<file path="src/rtl/bus_pkg.sv">
// Shared types and constants for the serial bus transmit scheduler.
package bus_pkg;

  localparam int unsigned PKT_W     = 79;
  localparam int unsigned DATA_W    = 64;
  localparam int unsigned ADDR_W    = 4;
  localparam int unsigned SIZE_W    = 2;
  localparam int unsigned START_BIT = 78;
  localparam int unsigned STOP_BIT  = 0;
  localparam int unsigned CNT_W     = 7;

  typedef enum logic [1:0] {
    IDLE,
    BUILD,
    SHIFT,
    WAIT_ACK
  } state_e;

  // Per-requester fields latched at grant and replayed on every rebuild.
  typedef struct packed {
    logic [DATA_W-1:0] data;
    logic [ADDR_W-1:0] dst;
    logic [SIZE_W-1:0] size;
  } req_fields_t;

endpackage

</file>
<file path="src/rtl/bus_tx_scheduler_if.sv">
// Client / packet-builder / serial-line signal bundle of the transmit scheduler.
interface bus_tx_scheduler_if #(
  parameter int unsigned NUM_REQ = 4
);
  import bus_pkg::*;

  logic [NUM_REQ-1:0]        req;
  logic [NUM_REQ*DATA_W-1:0] req_data;
  logic [NUM_REQ*ADDR_W-1:0] req_dst;
  logic [NUM_REQ*SIZE_W-1:0] req_size;
  logic [NUM_REQ-1:0]        gnt;
  logic [NUM_REQ-1:0]        done;
  logic [NUM_REQ-1:0]        fail;
  logic                      mk_en;
  logic [DATA_W-1:0]         mk_data;
  logic [ADDR_W-1:0]         mk_sender;
  logic [ADDR_W-1:0]         mk_receiver;
  logic [SIZE_W-1:0]         mk_size;
  logic [PKT_W-1:0]          pkt_in;
  logic                      bus_tx;
  logic                      bus_busy;
  logic                      ack_valid;
  logic                      ack_ok;

  // Scheduler side.
  modport master (
    input  req, req_data, req_dst, req_size, pkt_in, ack_valid, ack_ok,
    output gnt, done, fail, mk_en, mk_data, mk_sender, mk_receiver, mk_size,
           bus_tx, bus_busy
  );

  // Clients, packet builder and receiver side.
  modport slave (
    output req, req_data, req_dst, req_size, pkt_in, ack_valid, ack_ok,
    input  gnt, done, fail, mk_en, mk_data, mk_sender, mk_receiver, mk_size,
           bus_tx, bus_busy
  );

endinterface

</file>
<file path="src/rtl/rr_arbiter.sv">
// Combinational round-robin arbiter: first set request at or after ptr_i, wrapping.
module rr_arbiter #(
  parameter int unsigned N = 4
) (
  input  logic [N-1:0]         req_i,
  input  logic [$clog2(N)-1:0] ptr_i,
  output logic [N-1:0]         gnt_o,
  output logic [$clog2(N)-1:0] idx_o
);

  localparam int unsigned IW = $clog2(N);

  logic          found_hi;
  logic          found_lo;
  logic [IW-1:0] idx_hi;
  logic [IW-1:0] idx_lo;

  // Lowest request at/above the pointer wins; otherwise lowest request overall.
  always_comb begin
    found_hi = 1'b0;
    found_lo = 1'b0;
    idx_hi   = '0;
    idx_lo   = '0;
    for (int i = int'(N) - 1; i >= 0; i--) begin
      if (req_i[i]) begin
        found_lo = 1'b1;
        idx_lo   = IW'(i);
        if (IW'(i) >= ptr_i) begin
          found_hi = 1'b1;
          idx_hi   = IW'(i);
        end
      end
    end
    idx_o = found_hi ? idx_hi : idx_lo;
    gnt_o = found_lo ? (N'(1) << idx_o) : '0;
  end

endmodule

</file>
<file path="src/rtl/bus_tx_scheduler.sv">
// Round-robin scheduler sharing one serial transmitter between NUM_REQ requesters.
// Optional BUS_RETRY_EN: retransmit on nack/timeout up to MAX_RETRY times.
module bus_tx_scheduler
  import bus_pkg::*;
#(
  parameter int unsigned NUM_REQ     = 4,
  parameter int unsigned ACK_TIMEOUT = 256,
  parameter int unsigned MAX_RETRY   = 3
) (
  input  logic               clk,
  input  logic               rst,
  bus_tx_scheduler_if.master bus_if
);

  localparam int unsigned IDX_W = $clog2(NUM_REQ);
  localparam int unsigned TMR_W = $clog2(ACK_TIMEOUT + 1);
  localparam logic [CNT_W-1:0] CNT_LAST = CNT_W'(START_BIT - STOP_BIT);

  if (NUM_REQ < 2 || NUM_REQ > 16) begin : g_bad_num_req
    $error("bus_tx_scheduler: NUM_REQ must be in 2..16");
  end
  if (ACK_TIMEOUT < 1 || MAX_RETRY > 255) begin : g_bad_timing
    $error("bus_tx_scheduler: ACK_TIMEOUT must be >= 1 and MAX_RETRY <= 255");
  end

  state_e             state_q, state_d;
  logic [NUM_REQ-1:0] gnt_q, gnt_d;
  logic [NUM_REQ-1:0] done_q, done_d;
  logic [NUM_REQ-1:0] fail_q, fail_d;
  req_fields_t        fields_q, fields_d;
  logic [IDX_W-1:0]   idx_q, idx_d;
  logic [IDX_W-1:0]   ptr_q, ptr_d;
  logic [PKT_W-1:0]   shift_q, shift_d;
  logic [CNT_W-1:0]   bit_cnt_q, bit_cnt_d;
  logic [TMR_W-1:0]   timer_q, timer_d;
  logic               bus_tx_q, bus_tx_d;
  logic               bus_busy_q, bus_busy_d;
  logic               mk_en_q, mk_en_d;

`ifdef BUS_RETRY_EN
  localparam int unsigned RTY_W = $clog2(MAX_RETRY + 2);
  logic [RTY_W-1:0] retry_q, retry_d;
`endif

  logic [NUM_REQ-1:0] arb_gnt;
  logic [IDX_W-1:0]   arb_idx;
  logic [IDX_W-1:0]   next_ptr_c;
  req_fields_t        arb_fields_c;

  rr_arbiter #(.N(NUM_REQ)) u_arb (
    .req_i (bus_if.req),
    .ptr_i (ptr_q),
    .gnt_o (arb_gnt),
    .idx_o (arb_idx)
  );

  // Pointer moves just past the requester that is finishing.
  assign next_ptr_c = (idx_q == IDX_W'(NUM_REQ - 1)) ? '0 : idx_q + IDX_W'(1);

  // Select the winning requester's fields for latching.
  always_comb begin
    arb_fields_c = '0;
    for (int i = 0; i < int'(NUM_REQ); i++) begin
      if (arb_idx == IDX_W'(i)) begin
        arb_fields_c.data = bus_if.req_data[i*DATA_W +: DATA_W];
        arb_fields_c.dst  = bus_if.req_dst[i*ADDR_W +: ADDR_W];
        arb_fields_c.size = bus_if.req_size[i*SIZE_W +: SIZE_W];
      end
    end
  end

  // Next-state and registered-output logic.
  always_comb begin
    state_d   = state_q;
    gnt_d     = gnt_q;
    done_d    = '0;
    fail_d    = '0;
    fields_d  = fields_q;
    idx_d     = idx_q;
    ptr_d     = ptr_q;
    shift_d   = shift_q;
    bit_cnt_d = bit_cnt_q;
    timer_d   = timer_q;
    bus_tx_d  = 1'b1;
`ifdef BUS_RETRY_EN
    retry_d   = retry_q;
`endif

    case (state_q)
      IDLE: begin
        if (|bus_if.req) begin
          gnt_d    = arb_gnt;
          idx_d    = arb_idx;
          fields_d = arb_fields_c;
          state_d  = BUILD;
`ifdef BUS_RETRY_EN
          retry_d  = '0;
`endif
        end
      end

      BUILD: begin
        // Start bit goes out next cycle; the rest waits in the shift register.
        bus_tx_d  = bus_if.pkt_in[START_BIT];
        shift_d   = {bus_if.pkt_in[PKT_W-2:0], 1'b1};
        bit_cnt_d = '0;
        state_d   = SHIFT;
      end

      SHIFT: begin
        if (bit_cnt_q == CNT_LAST) begin
          timer_d = '0;
          state_d = WAIT_ACK;
        end else begin
          bus_tx_d  = shift_q[PKT_W-1];
          shift_d   = {shift_q[PKT_W-2:0], 1'b1};
          bit_cnt_d = bit_cnt_q + CNT_W'(1);
        end
      end

      WAIT_ACK: begin
        timer_d = timer_q + TMR_W'(1);
        if (bus_if.ack_valid && bus_if.ack_ok) begin
          done_d  = gnt_q;
          gnt_d   = '0;
          ptr_d   = next_ptr_c;
          state_d = IDLE;
        end else if (bus_if.ack_valid || (timer_q == TMR_W'(ACK_TIMEOUT - 1))) begin
`ifdef BUS_RETRY_EN
          if (retry_q < RTY_W'(MAX_RETRY)) begin
            retry_d = retry_q + RTY_W'(1);
            state_d = BUILD;
          end else
`endif
          begin
            fail_d  = gnt_q;
            gnt_d   = '0;
            ptr_d   = next_ptr_c;
            state_d = IDLE;
          end
        end
      end

      default: state_d = IDLE;
    endcase

    mk_en_d    = (state_d == BUILD);
    bus_busy_d = (state_d != IDLE);
  end

  // State and output registers.
  always_ff @(posedge clk) begin
    if (rst) begin
      state_q    <= IDLE;
      gnt_q      <= '0;
      done_q     <= '0;
      fail_q     <= '0;
      fields_q   <= '0;
      idx_q      <= '0;
      ptr_q      <= '0;
      shift_q    <= '0;
      bit_cnt_q  <= '0;
      timer_q    <= '0;
      bus_tx_q   <= 1'b1;
      bus_busy_q <= 1'b0;
      mk_en_q    <= 1'b0;
    end else begin
      state_q    <= state_d;
      gnt_q      <= gnt_d;
      done_q     <= done_d;
      fail_q     <= fail_d;
      fields_q   <= fields_d;
      idx_q      <= idx_d;
      ptr_q      <= ptr_d;
      shift_q    <= shift_d;
      bit_cnt_q  <= bit_cnt_d;
      timer_q    <= timer_d;
      bus_tx_q   <= bus_tx_d;
      bus_busy_q <= bus_busy_d;
      mk_en_q    <= mk_en_d;
    end
  end

`ifdef BUS_RETRY_EN
  // Retransmission count for the current grant.
  always_ff @(posedge clk) begin
    if (rst) begin
      retry_q <= '0;
    end else begin
      retry_q <= retry_d;
    end
  end
`endif

  assign bus_if.gnt         = gnt_q;
  assign bus_if.done        = done_q;
  assign bus_if.fail        = fail_q;
  assign bus_if.mk_en       = mk_en_q;
  assign bus_if.mk_data     = fields_q.data;
  assign bus_if.mk_sender   = ADDR_W'(idx_q);
  assign bus_if.mk_receiver = fields_q.dst;
  assign bus_if.mk_size     = fields_q.size;
  assign bus_if.bus_tx      = bus_tx_q;
  assign bus_if.bus_busy    = bus_busy_q;

endmodule

</file>
<file path="src/flat_wrapper.sv">
// flat-port wrapper written by rule: the top's interface ports become plain ports
module bus_tx_scheduler_flat import bus_pkg::*;
#(
  parameter int unsigned NUM_REQ     = 4,
  parameter int unsigned ACK_TIMEOUT = 256,
  parameter int unsigned MAX_RETRY   = 3
)
  (clk, rst, bus_if_req, bus_if_req_data, bus_if_req_dst, bus_if_req_size, bus_if_pkt_in, bus_if_ack_valid, bus_if_ack_ok, bus_if_gnt, bus_if_done, bus_if_fail, bus_if_mk_en, bus_if_mk_data, bus_if_mk_sender, bus_if_mk_receiver, bus_if_mk_size, bus_if_bus_tx, bus_if_bus_busy);
  bus_tx_scheduler_if #(.NUM_REQ(NUM_REQ)) bus_if_i ();
  input  logic clk;
  input  logic rst;
  input wire logic [$bits(bus_if_i.req)-1:0] bus_if_req;
  input wire logic [$bits(bus_if_i.req_data)-1:0] bus_if_req_data;
  input wire logic [$bits(bus_if_i.req_dst)-1:0] bus_if_req_dst;
  input wire logic [$bits(bus_if_i.req_size)-1:0] bus_if_req_size;
  input wire logic [$bits(bus_if_i.pkt_in)-1:0] bus_if_pkt_in;
  input wire logic [$bits(bus_if_i.ack_valid)-1:0] bus_if_ack_valid;
  input wire logic [$bits(bus_if_i.ack_ok)-1:0] bus_if_ack_ok;
  output wire logic [$bits(bus_if_i.gnt)-1:0] bus_if_gnt;
  output wire logic [$bits(bus_if_i.done)-1:0] bus_if_done;
  output wire logic [$bits(bus_if_i.fail)-1:0] bus_if_fail;
  output wire logic [$bits(bus_if_i.mk_en)-1:0] bus_if_mk_en;
  output wire logic [$bits(bus_if_i.mk_data)-1:0] bus_if_mk_data;
  output wire logic [$bits(bus_if_i.mk_sender)-1:0] bus_if_mk_sender;
  output wire logic [$bits(bus_if_i.mk_receiver)-1:0] bus_if_mk_receiver;
  output wire logic [$bits(bus_if_i.mk_size)-1:0] bus_if_mk_size;
  output wire logic [$bits(bus_if_i.bus_tx)-1:0] bus_if_bus_tx;
  output wire logic [$bits(bus_if_i.bus_busy)-1:0] bus_if_bus_busy;
  assign bus_if_i.req = bus_if_req;
  assign bus_if_i.req_data = bus_if_req_data;
  assign bus_if_i.req_dst = bus_if_req_dst;
  assign bus_if_i.req_size = bus_if_req_size;
  assign bus_if_i.pkt_in = bus_if_pkt_in;
  assign bus_if_i.ack_valid = bus_if_ack_valid;
  assign bus_if_i.ack_ok = bus_if_ack_ok;
  assign bus_if_gnt = bus_if_i.gnt;
  assign bus_if_done = bus_if_i.done;
  assign bus_if_fail = bus_if_i.fail;
  assign bus_if_mk_en = bus_if_i.mk_en;
  assign bus_if_mk_data = bus_if_i.mk_data;
  assign bus_if_mk_sender = bus_if_i.mk_sender;
  assign bus_if_mk_receiver = bus_if_i.mk_receiver;
  assign bus_if_mk_size = bus_if_i.mk_size;
  assign bus_if_bus_tx = bus_if_i.bus_tx;
  assign bus_if_bus_busy = bus_if_i.bus_busy;
  bus_tx_scheduler #(.NUM_REQ(NUM_REQ), .ACK_TIMEOUT(ACK_TIMEOUT), .MAX_RETRY(MAX_RETRY)) u_core (.clk(clk), .rst(rst), .bus_if(bus_if_i));
endmodule
</file>
<file path="config.mk">
export PLATFORM = ihp-sg13g2
export DESIGN_NAME = bus_tx_scheduler_flat
export DESIGN_NICKNAME = d
export VERILOG_FILES = /design/src/rtl/bus_pkg.sv /design/src/rtl/bus_tx_scheduler_if.sv /design/src/rtl/rr_arbiter.sv /design/src/rtl/bus_tx_scheduler.sv /design/src/flat_wrapper.sv
export SDC_FILE = /design/constraint.sdc
export NUM_CORES = 1
export LEC_CHECK = 0
export BUFFER_PORTS_ARGS = -buffer_cell sg13g2_buf_1
export CAP_MARGIN = 40
export CORE_MARGIN = 24
export CORE_UTILIZATION = 47
export DETAILED_ROUTE_END_ITERATION = 10
export PLACE_DENSITY = 0.9
export SLEW_MARGIN = 20
export SYNTH_ARGS = -nofsm -noshare
export SYNTH_HDL_FRONTEND = slang
export SYNTH_SLANG_ARGS = --single-unit
</file>
<file path="constraint.sdc">
create_clock -name clk -period 1.2 [get_ports clk]
set_input_delay 0.24 -clock clk [delete_from_list [all_inputs] [get_ports clk]]
set_output_delay 0.24 -clock clk [all_outputs]
set_load 0.02 [all_outputs]
</file>
# == After elaboration in Yosys (flattened, before gate mapping) ==
# Index checks and enable logic that the tools add are counted.
# Widths: inputs -> output; s select.
# totals
mem_count,0
out_inout_bits,89
rom_bits,0
word_cells,102
inputBits,367
ramBits,0
ff_bits,186
latchBits,0
# op_classes
addsub,3
n_reduce_logical,17
n_eq_ne,14
n_shift,1
div_mod_pow,0
mul,0
magnitude_cmp,3
mux,46
n_bitwise,3
# op_table
cell,count
$mux 70,4
$pmux 79 s2,1
$mux 79,1
$mux 2,18
$pmux 9 s2,1
$mux 4,4
$pmux 7 s2,1
$mux 1,11
$eq 2x2->1 const B,5
$reduce_bool 2->1,5
$add 9x1->9 const B,1
$eq 9x8->1 const B,1
$mux 9,1
$pmux 2 s4,1
$pmux 4 s2,1
$reduce_and 2->1,4
$reduce_or 4->1,2
$add 7x1->7 const B,1
$eq 7x7->1 const B,1
$mux 7,1
$eq 2x1->1 const B,3
$ge 1x2->1 const A,2
$logic_not 2->1,2
$ne 2x1->1 const B,2
11 further kinds,13

# == Logic depth before layout (Yosys ltp) ==
# Gate-level depths: netlist of run 1.
# depth
word_depth,13
depth_mapped,9
depth_no_buf,5

# == Hierarchy ==
# Synthesis of run 1 repeated with hierarchy kept, for this count alone.
# hier_totals
hier_cells,1150
area_unflattened_um2,20457.2
# modules_own_cells
mod,area_each_um2,cells_per_inst,seq_area_each_um2,n_inst
bus_tx_scheduler,20152.5,1117,9111.9,1
rr_arbiter,304.8,33,0.0,1

# == Least setup slack after synthesis of run 1 ==
# OpenSTA, ideal clock, no wires.
# synth_timing
kind,input -> register
startpoint,input port bus_if_req[2]
endpoint,"register u_core.fields_q, in the netlist u_core.bus_if.mk_data[26]"
cell_stages,9
slack_ns,-0.038
t_arrival_ns,1.119
cell_sequence,buf_4 nor2_2 a221oi_1 buf_4 and2_1 buf_8 buf_16 mux2_1 a21o_1
# synth_between
elab_chain_len,11
word_cells_on_any_way,24
cone_classes,3 x eq/ne; 18 x mux; 3 x reduce/logical
# synth_lines
item,line_no,source
from (decl),flat_wrapper.sv:12,input wire logic [$bits(bus_if_i.req)-1:0] bus_if_req;
$mux 2 / $mux 1 (equally long branches),rr_arbiter.sv:25,if (req_i[i]) begin
$mux 2 / $mux 1 (equally long branches),rr_arbiter.sv:28,if (IW'(i) >= ptr_i) begin
$mux 2 / $mux 1 (equally long branches),rr_arbiter.sv:25,
$mux 2 / $mux 1 (equally long branches),rr_arbiter.sv:28,
$mux 2 / $mux 1 (equally long branches),rr_arbiter.sv:25,
$mux 2,rr_arbiter.sv:34,idx_o = found_hi ? idx_hi : idx_lo;
$logic_not 2->1,bus_tx_scheduler.sv:64,if (arb_idx == IDX_W'(i)) begin
$mux 70 (4 in series),bus_tx_scheduler.sv:64,
to (signal assigned),bus_tx_scheduler.sv:172,fields_q <= fields_d;
to (decl),bus_tx_scheduler.sv:30,"req_fields_t fields_q, fields_d;"
# Several ways; a longest one is shown, not always the timed one.
# A chain may end at the register's enable or synchronous reset.

# == Final worst setup path of run 1 ==
# layout_timing
startpoint,register u_core.ptr_q[1]
endpoint,"register u_core.fields_q, in the netlist u_core.bus_if.mk_data[43]"
# layout_between
elab_chain_len,13
word_cells_on_any_way,24
cone_classes,3 x order compare; 3 x eq/ne; 17 x mux; 1 x reduce/logical
# layout_lines
item,line_no,source
from (decl),bus_tx_scheduler.sv:32,"logic [IDX_W-1:0] ptr_q, ptr_d;"
from (signal assigned),bus_tx_scheduler.sv:174,ptr_q <= ptr_d;
$ge 2x2->1,rr_arbiter.sv:28,
$mux 2 / $mux 1 (equally long branches),rr_arbiter.sv:28,
$mux 2 / $mux 1 (equally long branches),rr_arbiter.sv:25,
$mux 2 / $mux 1 (equally long branches),rr_arbiter.sv:28,
$mux 2 / $mux 1 (equally long branches),rr_arbiter.sv:25,
$mux 2 / $mux 1 (equally long branches),rr_arbiter.sv:28,
$mux 2 / $mux 1 (equally long branches),rr_arbiter.sv:25,
$mux 2 (*),rr_arbiter.sv:34,
$logic_not 2->1,bus_tx_scheduler.sv:64,
$mux 70 (3 in series),bus_tx_scheduler.sv:64,
$mux 70 (*),bus_tx_scheduler.sv:64,
# Every way passes the cells marked *; elsewhere a longest branch is shown, timed or not.

==> reports/qor.txt, run 1 <==
antenna diode count -> 0
cell area after synthesis -> 20600 µm²
final WL -> 84400 µm
Worst slew margin -> 88.1%
placement row count -> 54
Finish-stage setup viols -> 158
max-slew violation count -> 0
final non-filler cell total -> 2214
min Tclk post-route -> 1.45 ns
number of buffer cells added on primary ports -> 453
Worst Setup End Kind -> flip-flop
share of the yosys chip area belonging to registers -> 44.2%
worst skew pair latency -> 0.38 ns
fin nets -> 2577
worst-path fanout max -> 8
synth warn -> 1
crit share post-route -> 121%
endpoint arrival time on the critical path -> 1.70 ns
instance count after placement with tap cells included -> 2117
number of design rule violations left after detail routing -> 0
slack of the worst reg-to-reg path -> -0.25 ns
number of buffers created by CTS -> 49
global route total overflow -> 0
synthesis-to-finish area growth -> 53.6%
count of TritonRoute iterations in the first routing pass -> 5
Routed WL per cell -> 38.1 µm
category of the most critical setup path -> flip-flop to flip-flop
Non-Filler Cell Area, Final -> 31700 µm²
violation count after the first detailed-route iteration -> 2155
largest buffer count on any clock path -> 3
Antenna Nets Post-Route -> 0
post-synthesis cell count -> 1322
level count of the clock H-tree -> 5
GRT Util Overall -> 13.7%
initial antenna violation count -> 0
violated checks -> fanout limit, setup timing
Clock Sink Count -> 186
Placer Congestion -> 0.659
number of maximum-capacitance constraint violations -> 0
initial standard-cell utilization of the core -> 48.3%
Placed Area -> 27000 µm²
Final Hold Slack -> 0.102 ns
root buffer selected by CTS -> buf_8
Tapcells -> 0
height of the die -> 257 µm
CTS clock-pin slew for the worst setup and hold paths -> 0.04 ns
worst min-delay path category -> primary input to flip-flop
area of the core region -> 42700 µm²
Worst Clk Skew -> 0.0130 ns
Final Hold Violating Endpoints -> 0
HPWL after detailed placement -> 54000 µm
most frequent cells after synthesis -> dfrbpq_1 (186), a21oi_1 (166), o21ai_1 (128)
count of distinct cell types in the synthesized netlist -> 35
vias in the first global route -> 13.8k
number of top-level pins -> 456
total power per unit cell area -> 674 nW/µm²
critical path required time -> 1.45 ns
largest area contributor in the synthesized netlist -> dfrbpq_1
biggest area contributors in the synthesized netlist -> dfrbpq_1 (44%), a221oi_1 (8.6%), a21oi_1 (7.3%)
share of Yosys cell area claimed by the top area cell type -> 44.2%
transition at the pin with the smallest max-transition slack -> 0.300 ns
die footprint -> 66300 µm²
Leak -> 1040 nW
final setup slack of the worst path -> -0.251 ns
leading register cell type out of synthesis -> dfrbpq_1
register bit count reported by yosys -> 186
DIE WIDTH -> 257 µm
global-route wire length before repair -> 103000 µm
Setup TNS Final -> -18.44 ns
largest vdd supply drop -> 9730 µV
kind of start point of the critical path -> flip-flop
share of cells above drive strength 1 -> 19.0%
largest net degree at the start of global routing -> 17
RSZ-0062 raised after global routing -> yes
Via density -> 7.00
most frequent cell after synthesis -> dfrbpq_1
pins over their fanout limit -> 1
outcome -> finished, violations left
post-synthesis average cell area -> 15.6 µm²
maximum operating frequency -> 689 MHz
final core area utilization -> 74.1%
TritonCTS clock tree -> done
vias after detailed routing -> 15.5k
[worst max-delay path, cell delays in order (launching register included)]
cell and delay, ns:
dfrbpq_2 0.21, buf_1 0.09, nor2b_2 0.10, a22oi_1 0.13, nand3_1 0.12, buf_4 0.13
buf_8 0.09, buf_8 0.08, a221oi_1 0.24, a21oi_1 0.14
[cell usage in the layout, fill, tap and decap left out, types with 3 or more instances in the layout]
master,Yosys,layout
buf_1,56,591
tiehi,1,186
dfrbpq_1,186,179
a21oi_1,166,137
o21ai_1,128,128
a221oi_1,122,122
buf_8,5,108
and2_1,89,88
nor2_2,12,82
buf_16,4,62
buf_2,60,59
inv_1,49,55
nor3_1,82,54
nor2_1,120,50
and3_1,49,47
nand3_1,40,40
a21o_1,36,36
mux2_1,33,33
a21oi_2,2,31
buf_4,24,29
nor3_2,0,28
nand2_1,20,16
dfrbpq_2,0,7
nand2b_1,6,6
nand3b_1,6,6
a22oi_1,5,5
nand2_2,1,5
or2_1,4,4
nor2b_1,4,3
[path summary, 6_finish.rpt]
check,from,endpoint,depth (start not counted)
setup / recovery,u_core.ptr_q[1],u_core.bus_if.mk_data[43],9
hold / removal,bus_if_req_data[0],u_core.bus_if.mk_data[0],3
hold reg to reg,u_core.shift_q[0],u_core.shift_q[0],2
setup reg to reg,u_core.ptr_q[1],u_core.bus_if.mk_data[43],9
[power breakdown]
| part | switching, mW | internal, mW |
|---|---|---|
| clock | 2.18 | 3.98 |
| combinational | 2.82 | 2.42 |
| sequential | 0.431 | 9.50 |
| total | 5.43 | 15.9 |
[per-stage QoR]
| step | power (mW) | setup slack, ns |
|---|---|---|
| global placement | 13.5 | -0.151 |
| global route | 21.9 | -0.305 |
| CTS | 20.0 | -0.0650 |
| finish | 21.3 | -0.251 |
| floorplan | 12.0 | -0.00660 |
| detailed placement | 13.7 | -0.237 |
[per-layer routing]
layer	global-route usage (%)	part of all wire [%]	wire length (µm)	vias up
Metal2	33.7	44	37000	7239
Metal4	1.33	15	12700	54
Metal1	-	-	-	6529
Metal3	21.1	41	34300	1671
Metal5	0	0.45	382	-
[cells by family (layout without fill, tap and decap cells)]
group | Yosys count | after routing | share of synthesized area [%]
simple gates | 440 | 440 | 19.4
mux | 33 | 33 | 2.90
other cells | 2 | 188 | 0.0704
compound gates | 459 | 459 | 24.2
flops | 186 | 186 | 44.2
buf+inv | 200 | 906 | 9.12
xor+xnor | 2 | 2 | 0.141
[flip-flops by register name (all words and copies together), names as in the netlist]
signal                     count
u_core.bit_cnt_q               7
u_core.bus_if.bus_busy         1
u_core.bus_if.bus_tx           1
u_core.bus_if.done             4
u_core.bus_if.fail             4
u_core.bus_if.gnt              4
u_core.bus_if.mk_data         64
u_core.bus_if.mk_en            1
u_core.bus_if.mk_receiver      4
u_core.bus_if.mk_size          2
u_core.idx_q                   2
u_core.ptr_q                   2
u_core.shift_q                79
u_core.state_q                 2
u_core.timer_q                 9
[repair_timing]
item,CTS,global route
gates resized for setup,140,208
setup buffers,18,29
setup endpoints to repair,153,168
pin swaps,90,86
hold buffers,0,0
[layout make-up]
| class | count | area [µm²] |
|---|---|---|
| sequential | 186 | 9120 |
| fill | 1543 | 11100 |
| clock inverter | 6 | 32.7 |
| timing repair buffer | 800 | 9100 |
| multi-input combinational | 934 | 10200 |
| tie | 188 | 1360 |
| clock buffer | 49 | 1500 |
| inverter | 51 | 285 |
No activity file was read; power rests on OpenSTA's default activity.
==> run 2: changes to the inputs <==
--- a/config.mk
+++ b/config.mk
@@ -5,10 +5,11 @@
 export SDC_FILE = /design/constraint.sdc
 export NUM_CORES = 1
 export LEC_CHECK = 0
-export BUFFER_PORTS_ARGS = -buffer_cell sg13g2_buf_1
+export BUFFER_PORTS_ARGS = -buffer_cell sg13g2_buf_2
 export CAP_MARGIN = 40
 export CORE_MARGIN = 24
 export CORE_UTILIZATION = 47
+export CTS_BUF_LIST = sg13g2_buf_8 sg13g2_buf_16
 export DETAILED_ROUTE_END_ITERATION = 10
 export PLACE_DENSITY = 0.9
 export SLEW_MARGIN = 20
==> run 2 against run 1 <==
  * The flow still finishes with violations (fanout limit, setup timing)
  * Core utilization is 0.44 points higher
  * Die area unchanged
  * Flip-flop and latch count stayed put
  * Clock-buffer cell count unchanged
  * First-iteration DRC count is 13% lower
  * Sequential share of layout area is 0.17 points lower
  * Clock skew is 0.0034 ns lower
  * Final cell count up 0.36%
  * Clock power fell by 1%
==> reports/qor.txt, run 2 (synthesis gave the netlist of run 1 again) <==
multi-input logic area -> 10200 µm² (-0.55%)
Placer Congestion -> 0.650 (-1.4%)
kind of start point of the critical path -> flip-flop
total power per unit cell area -> 668 nW/µm² (-0.85%)
worst hold stages -> 3 (unchanged)
Tapcells -> 0 (unchanged)
Final Hold Slack -> 0.0983 ns (-0.00337 ns)
Worst Setup End Kind -> flip-flop
worst-path fanout max -> 6 (-2)
vias after detailed routing -> 14.9k (-3.7%)
Final Hold Violating Endpoints -> 0 (unchanged)
violated checks -> fanout limit, setup timing
vias in the first global route -> 14.2k (+3.2%)
die footprint -> 66300 µm² (unchanged)
Leak -> 1030 nW (-0.79%)
violation count after the first detailed-route iteration -> 1879 (-13%)
number of buffers inserted for hold repair after clock tree synthesis -> 0 (unchanged)
final WL -> 80100 µm (-5.1%)
number of maximum-capacitance constraint violations -> 0 (unchanged)
final setup slack of the worst path -> -0.186 ns (+0.0646 ns)
number of top-level pins -> 456 (unchanged)
CP max stage cell -> dfrbpq_2
most flop-heavy register -> u_core.shift_q
number of design rule violations left after detail routing -> 0 (unchanged)
global-route wire length before repair -> 108000 µm (+4.9%)
longest individual stage delay on the worst path -> 0.25 ns (about the same)
most common library cell in the layout ignoring fill and taps -> buf_2
transition at the pin with the smallest max-transition slack -> 0.289 ns (-0.0104 ns)
initial standard-cell utilization of the core -> 48.3% (unchanged)
Clock Sink Count -> 186 (unchanged)
synthesis-to-finish area growth -> 54.5%
crit share post-route -> 115% (-5.4 points)
worst skew pair latency -> 0.37 ns (about the same)
cells along the critical path -> nor2b_1, buf_1, o21ai_1, buf_8, buf_4, buf_1, nand3_1, a21oi_1, a21o_1
GRT Util Overall -> 14.4% (+0.72 points)
root buffer selected by CTS -> buf_8
number of buffers created by CTS -> 49 (unchanged)
Worst slew margin -> 88.5% (+0.41 points)
count of TritonRoute iterations in the first routing pass -> 5 (unchanged)
Routed WL per cell -> 36.0 µm (-5.4%)
Setup Slack @ Placement -> -0.226 ns (+0.0104 ns)
area of the core region -> 42700 µm² (unchanged)
min Tclk post-route -> 1.39 ns (-0.0646 ns)
number of flip-flops in the largest register -> 79 (unchanged)
number of buffer cells added on primary ports -> 453 (unchanged)
Filler Cell Count -> 1578 (+2.3%)
antenna diode count -> 0 (unchanged)
Placed Area -> 27900 µm² (+3.2%)
outcome -> finished, violations left
final core area utilization -> 74.5% (+0.44 points)
Non-Filler Cell Area, Final -> 31800 µm² (+0.60%)
maximum operating frequency -> 722 MHz (+4.7%)
area used by sequential logic in the layout -> 9120 µm² (unchanged)
worst min-delay path category -> primary input to flip-flop
most used cell, CP -> buf_1
share of cells above drive strength 1 -> 38.3% (+19 points)
fin nets -> 2585 (+0.31%)
category of the most critical setup path -> flip-flop to flip-flop
critical path required time -> 1.45 ns (about the same)
initial antenna violation count -> 0 (unchanged)
HPWL after detailed placement -> 55300 µm (+2.3%)
endpoint arrival time on the critical path -> 1.64 ns (-0.06 ns)
DIE WIDTH -> 257 µm (unchanged)
Worst Clk Skew -> 0.00957 ns (-0.00339 ns)
TritonCTS clock tree -> done
leading cell types in the layout, fill and taps excluded -> buf_2 (518), tiehi (186), dfrbpq_1 (179), buf_1 (159), a21oi_1 (136)
level count of the clock H-tree -> 5 (unchanged)
RSZ-0062 raised after global routing -> yes
CTS clock-pin slew for the worst setup and hold paths -> 0.03 ns (about the same)
depth of the worst register-to-register path -> 9 (unchanged)
largest net degree at the start of global routing -> 17 (unchanged)
Setup TNS Final -> -9.73 ns (+8.71 ns)
pins over their fanout limit -> 1 (unchanged)
Antenna Nets Post-Route -> 0 (unchanged)
Via density -> 6.72 (-4.0%)
global route total overflow -> 0 (unchanged)
max-slew violation count -> 0 (unchanged)
height of the die -> 257 µm (unchanged)
placement row count -> 54 (unchanged)
largest buffer count on any clock path -> 3 (unchanged)
largest vdd supply drop -> 14800 µV (+52%)
Finish-stage setup viols -> 134 (-15%)
run 2: cell types whose count changed in the layout (fill, tap and decap cells not counted), moves of 3 or more:
cell	previous run	this run
buf_1	591	159
nand2_2	5	2
nor3_1	54	60
nand2_1	16	19
buf_2	59	518
buf_16	62	44
buf_4	29	23
buf_8	108	113
nor3_2	28	22
run 2: repair_timing:
item	in CTS	in global routing
setup endpoints to repair	159	167
resized for setup	117	173
endpoints found under the hold margin	0	0
setup buffers	29	23
pin swaps	62	40
run 2: path summary, 6_finish.rpt:
path                           from                   endpoint  slack, ns
setup / recovery    u_core.ptr_q[1]  u_core.bus_if.mk_data[18]      -0.19
hold / removal    bus_if_pkt_in[78]       u_core.bus_if.bus_tx        0.1
setup reg to reg    u_core.ptr_q[1]  u_core.bus_if.mk_data[18]      -0.19
hold reg to reg   u_core.timer_q[5]          u_core.timer_q[5]       0.30
run 2: final cells by class:
class / count / area share, %
Clock inverter: 6 / 0.103
Multi-Input combinational cell: 934 / 32.0
Sequential cell: 186 / 28.7
Inverter: 51 / 0.900
Timing Repair Buffer: 808 / 29.3
Tie cell: 188 / 4.28
Clock buffer: 49 / 4.72
run 2: metrics by stage:
step,std cells,total power [mW]
global placement,2108,13.7
global route,2222,21.9
floorplan,1508,12.0
finish,2222,21.3
CTS,2199,20.2
detailed placement,2115,13.9
run 2: per-layer routing:
metal / wire length (µm) / vias to the layer above / part of all wire [%] / GRT usage, %
Metal1: - / 6550 / - / -
Metal2: 36300 / 6996 / 45 / 34.8
Metal3: 33800 / 1341 / 42 / 22.1
Metal4: 9690 / 40 / 12 / 2.22
Metal5: 196 / - / 0.24 / 0
run 2: power breakdown:
group	total, mW	internal [mW]	switching (mW)
Sequential	9.92	9.50	0.412
Combinational	5.26	2.51	2.75
Clock	6.09	3.97	2.12
run 2: critical path: cells and delay by family, from the launching register on:
family / cells / cell delay (ns)
flip-flops: 1 / 0.25
AO/OA/AOI/OAI: 3 / 0.40
AND/OR/NAND/NOR: 2 / 0.22
buffers and inverters: 4 / 0.40
==> run 3: changes to the inputs <==
--- a/config.mk
+++ b/config.mk
@@ -11,6 +11,7 @@
 export CORE_UTILIZATION = 47
 export CTS_BUF_LIST = sg13g2_buf_8 sg13g2_buf_16
 export DETAILED_ROUTE_END_ITERATION = 10
+export MAX_ROUTING_LAYER = Metal4
 export PLACE_DENSITY = 0.9
 export SLEW_MARGIN = 20
 export SYNTH_ARGS = -nofsm -noshare
==> run 3 against run 2 <==
  * The run still ends with fanout limit, setup timing unresolved
  * Largest cell class unchanged
  * Worst setup slack worse by 0.0098 ns
  * First-iteration DRC count shrank 4.7%
  * Flip-flop and latch count is the same
  * Global-route usage increased by 5.5 points
  * Critical endpoint unchanged
  * Sequential share of layout area grew 0.055 points
  * Critical path type unchanged
  * Fmax decreased by 0.70%
  * Critical path depth unchanged
==> reports/qor.txt, run 3 (synthesis gave the netlist of run 1 again) <==
max-slew violation count -> 0 (unchanged)
worst skew pair latency -> 0.38 ns (about the same)
Routed WL per cell -> 36.0 µm (about the same)
worst min-delay path category -> primary input to flip-flop
Worst Setup End Kind -> flip-flop
Placed Area -> 27900 µm² (unchanged)
number of buffer cells added on primary ports -> 453 (unchanged)
worst hold stages -> 3 (unchanged)
slack of the worst reg-to-reg path -> -0.20 ns (about the same)
fraction of power consumed by the clock network -> 28.6% (about the same)
vias in the first global route -> 14.2k (+0.25%)
Worst slew margin -> 89.3% (+0.85 points)
top routing layer in use -> Metal4
area of the core region -> 42700 µm² (unchanged)
Antenna Nets Post-Route -> 0 (unchanged)
initial standard-cell utilization of the core -> 48.3% (unchanged)
beginning of the worst hold path -> bus_if_pkt_in[78]
global route total overflow -> 0 (unchanged)
number of flip-flops in the largest register -> 79 (unchanged)
crit share post-route -> 116% (+0.82 points)
end of the worst hold path -> u_core.bus_if.bus_tx
maximum operating frequency -> 716 MHz (-0.70%)
height of the die -> 257 µm (unchanged)
CTS clock-pin slew for the worst setup and hold paths -> 0.03 ns (about the same)
leading cell types in the layout, fill and taps excluded -> buf_2 (510), tiehi (186), dfrbpq_1 (178), buf_1 (155), a21oi_1 (134)
most common library cell in the layout ignoring fill and taps -> buf_2
violation count after the first detailed-route iteration -> 1791 (-4.7%)
total power per unit cell area -> 668 nW/µm² (about the same)
CP max stage cell -> dfrbpq_2
Placer Congestion -> 0.819 (+26%)
Non-Filler Cell Area, Final -> 31800 µm² (-0.17%)
internal power -> 16.0 mW (about the same)
share of total power in sequential cells -> 46.6% (about the same)
vias after detailed routing -> 14.9k (-0.34%)
min Tclk post-route -> 1.40 ns (+0.00982 ns)
category of the most critical setup path -> flip-flop to flip-flop
net switching power figure -> 5.26 mW (-0.46%)
placement row count -> 54 (unchanged)
depth of the worst register-to-register path -> 9 (unchanged)
transition at the pin with the smallest max-transition slack -> 0.268 ns (-0.0214 ns)
share of cells above drive strength 1 -> 38.0% (-0.31 points)
number of buffers created by CTS -> 49 (unchanged)
global-route wire length before repair -> 109000 µm (+0.43%)
fin nets -> 2577 (-0.31%)
count of TritonRoute iterations in the first routing pass -> 5 (unchanged)
endpoint arrival time on the critical path -> 1.65 ns (about the same)
switching portion of total power -> 24.8% (-0.077 points)
die footprint -> 66300 µm² (unchanged)
final WL -> 79700 µm (-0.44%)
final non-filler cell total -> 2214 (-0.36%)
TritonCTS clock tree -> done
RSZ-0062 raised after global routing -> yes
cells along the critical path -> nor2b_1, buf_1, o21ai_1, buf_8, buf_4, buf_1, nand3_1, a21oi_1, a21o_1
initial antenna violation count -> 0 (unchanged)
violated checks -> fanout limit, setup timing
Worst path top cell family by delay -> buffers and inverters
number of buffers inserted for hold repair after clock tree synthesis -> 0 (unchanged)
most flop-heavy register -> u_core.shift_q
buffering stage count on the worst path with inverters included -> 4 (unchanged)
routed wire length on Metal3 -> 33900 µm (+0.14%)
level count of the clock H-tree -> 5 (unchanged)
Worst Clk Skew -> 0.0170 ns (+0.00747 ns)
longest individual stage delay on the worst path -> 0.24 ns (about the same)
pins over their fanout limit -> 1 (unchanged)
number of top-level pins -> 456 (unchanged)
kind of start point of the critical path -> flip-flop
antenna diode count -> 0 (unchanged)
Metal4 wire length -> 9790 µm (+1.0%)
startpoint of the worst-slack reg-to-reg timing path -> u_core.ptr_q[1]
Setup Slack @ Placement -> -0.226 ns (unchanged)
critical path required time -> 1.45 ns (about the same)
Leak -> 1030 nW (+0.41%)
Clock Sink Count -> 186 (unchanged)
Final Hold Violating Endpoints -> 0 (unchanged)
largest net degree at the start of global routing -> 17 (unchanged)
Tapcells -> 0 (unchanged)
GRT Util Overall -> 19.9% (+5.5 points)
Critical R2R Capture -> u_core.bus_if.mk_data[18]
Finish-stage setup viols -> 152 (+13%)
sum of routed wire segments on Metal2 -> 36000 µm (-0.84%)
DIE WIDTH -> 257 µm (unchanged)
most used cell, CP -> buf_1
number of maximum-capacitance constraint violations -> 0 (unchanged)
final setup slack of the worst path -> -0.196 ns (-0.00982 ns)
largest buffer count on any clock path -> 3 (unchanged)
outcome -> finished, violations left
synthesis-to-finish area growth -> 54.2%
instance count after placement with tap cells included -> 2115 (unchanged)
part of the total power dissipated in combinational logic -> 24.7% (about the same)
root buffer selected by CTS -> buf_8
worst-path fanout max -> 6 (unchanged)
largest vdd supply drop -> 14600 µV (-1.0%)
HPWL after detailed placement -> 55300 µm (unchanged)
number of design rule violations left after detail routing -> 0 (unchanged)
Via density -> 6.72 (about the same)
run 3: cell type report:
| type | instances | area (µm²) |
|---|---|---|
| Clock buffer | 49 | 1500 |
| Clock inverter | 6 | 32.7 |
| Fill cell | 1577 | 10900 |
| Inverter | 51 | 287 |
| Multi-Input combinational cell | 934 | 10200 |
| Sequential cell | 186 | 9130 |
| Tie cell | 188 | 1360 |
| Timing Repair Buffer | 800 | 9310 |
run 3: layer usage:
metal,track usage (%),up-vias
Metal4,2.39,0
Metal2,34.6,7010
Metal5,-,-
Metal1,-,6543
Metal3,22.1,1323
run 3: worst min-delay path, stage by stage:
cell and delay [ns]:
buf_2 0.06, nor2_1 0.04, o21ai_1 0.07
run 3: power by group through the flow:
stage / clock network (mW) / logic, mW / registers (mW)
2_1_floorplan: 0 / 1.99 / 10.0
3_3_place_gp: 0 / 3.83 / 9.86
3_5_place_dp: 0 / 3.99 / 9.89
4_1_cts: 6.06 / 4.33 / 9.83
5_1_grt: 6.38 / 5.54 / 9.96
6_report: 6.09 / 5.25 / 9.91
run 3: how the worst max path moves through the flow:
stage | from | to | slack, ns | cells past startpoint
global route | u_core.ptr_q[1] | u_core.bus_if.mk_data[37] | -0.27 | 8
CTS | u_core.ptr_q[1] | u_core.bus_if.mk_data[41] | -0.09 | 8
global placement | bus_if_req[0] | u_core.bus_if.mk_data[3] | -0.12 | 8
floorplan | bus_if_req[1] | u_core.bus_if.mk_data[26] | -0.007 | 8
detailed placement | bus_if_req[1] | u_core.bus_if.mk_data[55] | -0.23 | 10
finish | u_core.ptr_q[1] | u_core.bus_if.mk_data[18] | -0.20 | 9
run 3: metrics by stage:
stage	util, %	power (mW)	hold slack [ns]	TNS, ns
2_1_floorplan	-	12.0	0.274	-0.186
3_3_place_gp	65.2	13.7	0.289	-7.32
3_5_place_dp	65.3	13.9	0.292	-18.47
4_1_cts	71.4	20.2	0.0409	-3.98
5_1_grt	74.4	21.9	0.0438	-25.10
6_report	74.4	21.2	0.0944	-12.12
run 3: repair_timing:
item | in CTS | in global routing
setup endpoints to repair | 159 | 164
gates resized for setup | 117 | 167
setup buffers | 29 | 15
pin swaps | 62 | 42
